[src/rtl/delay_buffer_pkg.sv]
// Shared constants and helpers for the delay_buffer block.
package delay_buffer_pkg;

    localparam int DefaultWidth = 8;
    localparam int DefaultDepth = 1;
    localparam int MaxDepth     = 64;

    // True when a width/depth pair can be built.
    function automatic bit params_ok(input int width, input int depth);
        return (width >= 1) && (depth >= 1) && (depth <= MaxDepth);
    endfunction

endpackage

[src/rtl/buffer_stage.sv]
// One Width-bit pipeline register with synchronous reset to ResetValue.
module buffer_stage
    import delay_buffer_pkg::*;
#(
    parameter int               Width      = DefaultWidth,
    parameter logic [Width-1:0] ResetValue = '0
) (
    input  logic             clk_i,
    input  logic             rst_i,
    input  logic [Width-1:0] d_i,
    output logic [Width-1:0] q_o
);

    // Capture the incoming word, or the reset value while reset is held.
    always_ff @(posedge clk_i) begin
        if (rst_i) begin
            q_o <= ResetValue;
        end else begin
            q_o <= d_i;
        end
    end

endmodule

[src/rtl/delay_buffer.sv]
// Fixed-latency data buffer: a chain of Depth registers between d_i and q_o.
// No handshake; one word enters and one word leaves on every rising edge.
module delay_buffer
    import delay_buffer_pkg::*;
#(
    parameter int               Width      = DefaultWidth,
    parameter int               Depth      = DefaultDepth,
    parameter logic [Width-1:0] ResetValue = '0
) (
    input  logic             clk_i,
    input  logic             rst_i,
    input  logic [Width-1:0] d_i,
    output logic [Width-1:0] q_o
);

    // Refuse to elaborate an unbuildable configuration.
    if (!params_ok(Width, Depth)) begin : g_param_check
        $fatal(1, "delay_buffer: illegal parameters Width=%0d Depth=%0d", Width, Depth);
    end

    // Register outputs of each stage; stage[Depth-1] is the buffer output.
    logic [Depth-1:0][Width-1:0] stage;

    for (genvar k = 0; k < Depth; k++) begin : g_stage
        if (k == 0) begin : g_head
            buffer_stage #(
                .Width      (Width),
                .ResetValue (ResetValue)
            ) u_stage (
                .clk_i (clk_i),
                .rst_i (rst_i),
                .d_i   (d_i),
                .q_o   (stage[k])
            );
        end else begin : g_tail
            buffer_stage #(
                .Width      (Width),
                .ResetValue (ResetValue)
            ) u_stage (
                .clk_i (clk_i),
                .rst_i (rst_i),
                .d_i   (stage[k-1]),
                .q_o   (stage[k])
            );
        end
    end

    // Output comes straight from the last register, never from d_i.
    assign q_o = stage[Depth-1];

endmodule

[config.mk]
export PLATFORM = asap7
export DESIGN_NAME = delay_buffer
export DESIGN_NICKNAME = d
export VERILOG_FILES = /design/src/rtl/delay_buffer_pkg.sv /design/src/rtl/buffer_stage.sv /design/src/rtl/delay_buffer.sv
export SDC_FILE = /design/constraint.sdc
export NUM_CORES = 1
export LEC_CHECK = 0
export BUFFER_PORTS_ARGS = -buffer_cell BUFx4_ASAP7_75t_R
export CELL_PAD_IN_SITES_DETAIL_PLACEMENT = 1
export CELL_PAD_IN_SITES_GLOBAL_PLACEMENT = 2
export CORE_AREA = 1 1 5.1 5.3
export CORNER = BC
export DETAILED_ROUTE_END_ITERATION = 8
export DIE_AREA = 0 0 6.1 6.3
export GPL_TIMING_DRIVEN = 0
export PLACE_DENSITY = 0.82
export SLEW_MARGIN = 20
export SYNTH_ARGS = -nofsm -noshare
export SYNTH_HDL_FRONTEND = slang
export SYNTH_SLANG_ARGS = --single-unit
[constraint.sdc]
# times in ps, capacitances in fF
create_clock -name clk_i -period 80 [get_ports clk_i]
set_input_delay 16 -clock clk_i [delete_from_list [all_inputs] [get_ports clk_i]]
set_output_delay 16 -clock clk_i [all_outputs]
set_load 1 [all_outputs]
* After elaboration in Yosys (flattened, before gate mapping)
Index checks and enable logic that the tools add are counted.
W data, S select, Z words.
** Storage, ports and cells
- Bits in registers :: 8
- Bits of input ports :: 10
- Output and inout port bits :: 8

* Depth between registers and ports, before layout
- Word-level depth :: 0
- Depth in mapped cells :: 2
- Mapped depth without buffers :: 2

* Worst setup path before layout
No wires, ideal clock.
- Path type :: reg-to-output
- Start :: register g_stage[0].g_head.u_stage.q_o[0]
- End :: output port q_o[0]
- Arrival time :: 39.1 ps
- Slack :: 24.9 ps
- Cell stages (with the launch flop) :: 2
- Buffers on the path :: 0
- Cells stage by stage :: DFFHQNx1 INVx1
** RTL lines
- from (decl) :: line buffer_stage.sv:11 : output logic [Width-1:0] q_o
- from (signal assigned) :: line buffer_stage.sv:17 : q_o <= ResetValue;
- from (signal assigned) :: line buffer_stage.sv:19 : q_o <= d_i;
- to (decl) :: line delay_buffer.sv:13 : output logic [Width-1:0] q_o
No word-level cell between the ends.

* Final worst setup path
- Start :: register g_stage[0].g_head.u_stage.q_o[7]
- End :: output port q_o[7]
No word-level cell between the ends.

==> impl_metrics.tcl <==
set metrics [dict create \
    track_usage_pct 2.15 \
    fp.dieH_um 6.30 \
    synth-async-reset-ratio_pct 0 \
    io_buffers 17 \
    max_stage_delay_ps 36 \
    viasPerCell 3.00 \
    clockBufferDepth 2 \
    ant_nets 0 \
    yosysTopAreaCell "DFFHQNx1" \
    synth_ff_type "DFFHQNx1" \
    synth-seq-cells 8 \
    min_delay_path_depth 2 \
    p_seq_share_pct 52.5 \
    report.final.slew_viol_count 0 \
    grt_overflow_total 0 \
    crit_required_ps 64 \
    synth.top_cells.by_area "DFFHQNx1, AND2x2, INVx1" \
    syn_to_final_growth_pct 84.9 \
    cts_setup_buffers 0 \
    violations "setup timing" \
    largest_register "g_stage.g_head.u_stage.q_o" \
    critPathSlowestCell "DFFHQNx1" \
    hold-path-endpoint "g_stage[0].g_head.u_stage.q_o[3]$_SDFF_PP0_" \
    wl_per_cell_um 0.733 \
    syn-cell-area_um2 3.47 \
    dp_cells 72 \
    netSwitchingPower_mw 0.0617 \
    grt_max_degree 9 \
    dieArea_um2 38.4 \
    finalCritPeriodShare_pct 124 \
    rows 15 \
    crit_chain "INVx1 -> BUFx4f" \
    ys_warn_count 1 \
    internal-power_mw 0.240 \
    wl_um 55 \
    slew_headroom_pct 95.9 \
    ioPinCount 18 \
    crit_family "flip-flops" \
    antenna_cells 0 \
    core_area_um2 16.4 \
    path_clk_slew_ps 10 \
    grt_pass1_wl_um 90 \
    synthCells 25 \
    maxCapViolations 0 \
    path_max_fanout 1 \
    switching_share_pct 20.4 \
    start_kind "flip-flop" \
    ys_seq_area_share_pct 67.2 \
    period_minus_slack_ps 99.3 \
    yosysTopAreaCellShare_pct 67.2 \
    htreeDepth 1 \
    endpoint_kind "output pin" \
    gp_congestion 0.457 \
    nFillCells 107 \
    layout_setup_ws_ps -19.3 \
    drt-pass1-iter-count 2 \
    setup_violations 8 \
    initial_core_util_pct 21.2 \
    detail_route.iter0.violations 4 \
    pre_cts_ws_ps 6.40 \
    biggestRegsByFlops "g_stage.g_head.u_stage.q_o (8)" \
    status "finished with violations" \
    hold_viol 0 \
    cts-root-buf "BUFx2" \
    die_width_um 6.10 \
    cp.arrival_ps 83 \
    dp_hpwl_um 53.1 \
    worst_slew_pin_slew_ps 13.2 \
    cts_tree "built" \
    drive_gt1_share_pct 64.4 \
    remaining_drc_errors 0 \
    synth_common_cells "AND2x2, DFFHQNx1, INVx1" \
    hold_start "d_i[3]" \
    p_comb_share_pct 15.7 \
    power_leakage_nw 3.73 \
    finalPower_mw 0.302 \
    rsz0062_at_grt "true" \
    peakVddDrop_uv 5600 \
    numCtsBuffers 3 \
    nNetsFinal 57 \
    layout.cells.non_filler 75 \
    largest_register_ffs 8 \
    ys_types 4 \
    clock_sinks 8 \
    power_frac_clock_pct 31.8 \
    vias 225 \
    worstSetupPathType "flip-flop to output pin" \
    cp_num_buf_inv 2 \
    first_global_vias 258 \
    p_per_area_nw_per_um2 47100 \
    syn_nets 35 \
    cts_hold_buf 0 \
    post_synth.cell_area_avg_um2 0.139 \
    fmax_mhz 10100 \
    min-delay-path-class "primary input to flip-flop" \
]
-- per-stage QoR --
step	utilization, %	hold slack [ps]	area [um^2]	setup TNS, ps
final	39.1	6.34	6.42	-150
after global routing	39.1	4.87	6.42	-174
after CTS	39.1	5.99	6.42	-156
after detailed placement	37.1	35.6	6.08	0
after global placement	37.1	35.6	6.08	0
after floorplan	-	18.2	3.47	0
-- cells by family (layout without fill, tap and decap cells) --
group         after synthesis  in the layout  share of synthesized area [%]
simple gates                8              8                           20.2
flops                       8              8                           67.2
buf+inv                     9             29                           12.6
-- worst max-delay path by stage --
stage | start | endpoint | slack (ps) | cells after the start
after floorplan | g_stage[0].g_head.u_stage.q_o[0]$_SDFF_PP0_ | q_o[0] | 25 | 1
after global placement | g_stage[0].g_head.u_stage.q_o[1]$_SDFF_PP0_ | q_o[1] | 8 | 2
after detailed placement | g_stage[0].g_head.u_stage.q_o[7]$_SDFF_PP0_ | q_o[7] | 6 | 2
after CTS | g_stage[0].g_head.u_stage.q_o[7]$_SDFF_PP0_ | q_o[7] | -20 | 2
after global routing | g_stage[0].g_head.u_stage.q_o[5]$_SDFF_PP0_ | q_o[5] | -23 | 2
final | g_stage[0].g_head.u_stage.q_o[7]$_SDFF_PP0_ | q_o[7] | -19 | 2
-- placed cells by master, fill, tap and decap left out, drive strengths merged --
| cell | count |
|---|---|
| BUF | 20 |
| INV | 9 |
| AND2 | 8 |
| DFFHQN | 8 |
-- power groups by stage --
stage | clock (mW) | combinational (mW) | sequential (mW)
CTS | 0.0980 | 0.0483 | 0.159
global route | 0.103 | 0.0496 | 0.159
global placement | 0 | 0.0461 | 0.162
floorplan | 0 | 0.0151 | 0.162
detailed placement | 0 | 0.0464 | 0.162
finish | 0.0959 | 0.0475 | 0.159
-- area by class of cell --
cell class / instances / area (um^2) / share of cell area (%)
timing repair buffer: 17 / 1.85 / 28.9
tap: 30 / 0.875 / 13.6
multi-input combinational: 8 / 0.700 / 10.9
inverter: 9 / 0.437 / 6.82
sequential: 8 / 2.33 / 36.4
clock buffer: 3 / 0.219 / 3.41
-- per-layer routing --
metal / part of all wire [%] / vias up / track usage, % / wire length [um]
M1: - / 106 / - / -
M2: 25 / 85 / 2.46 / 14
M3: 42 / 21 / 3.66 / 23
M4: 13 / 13 / 1.15 / 7
M5: 18 / 0 / 3.59 / 10
M6: 0 / 0 / 0 / 0
M7: 0 / - / 0 / 0
-- repair_timing --
item / CTS / global route
setup endpoints to repair: 8 / 8
gates resized for setup: 8 / 0
pin swaps: 0 / 0
cloned: 0 / 0
Note: power is estimated with default switching activity, not from simulation.
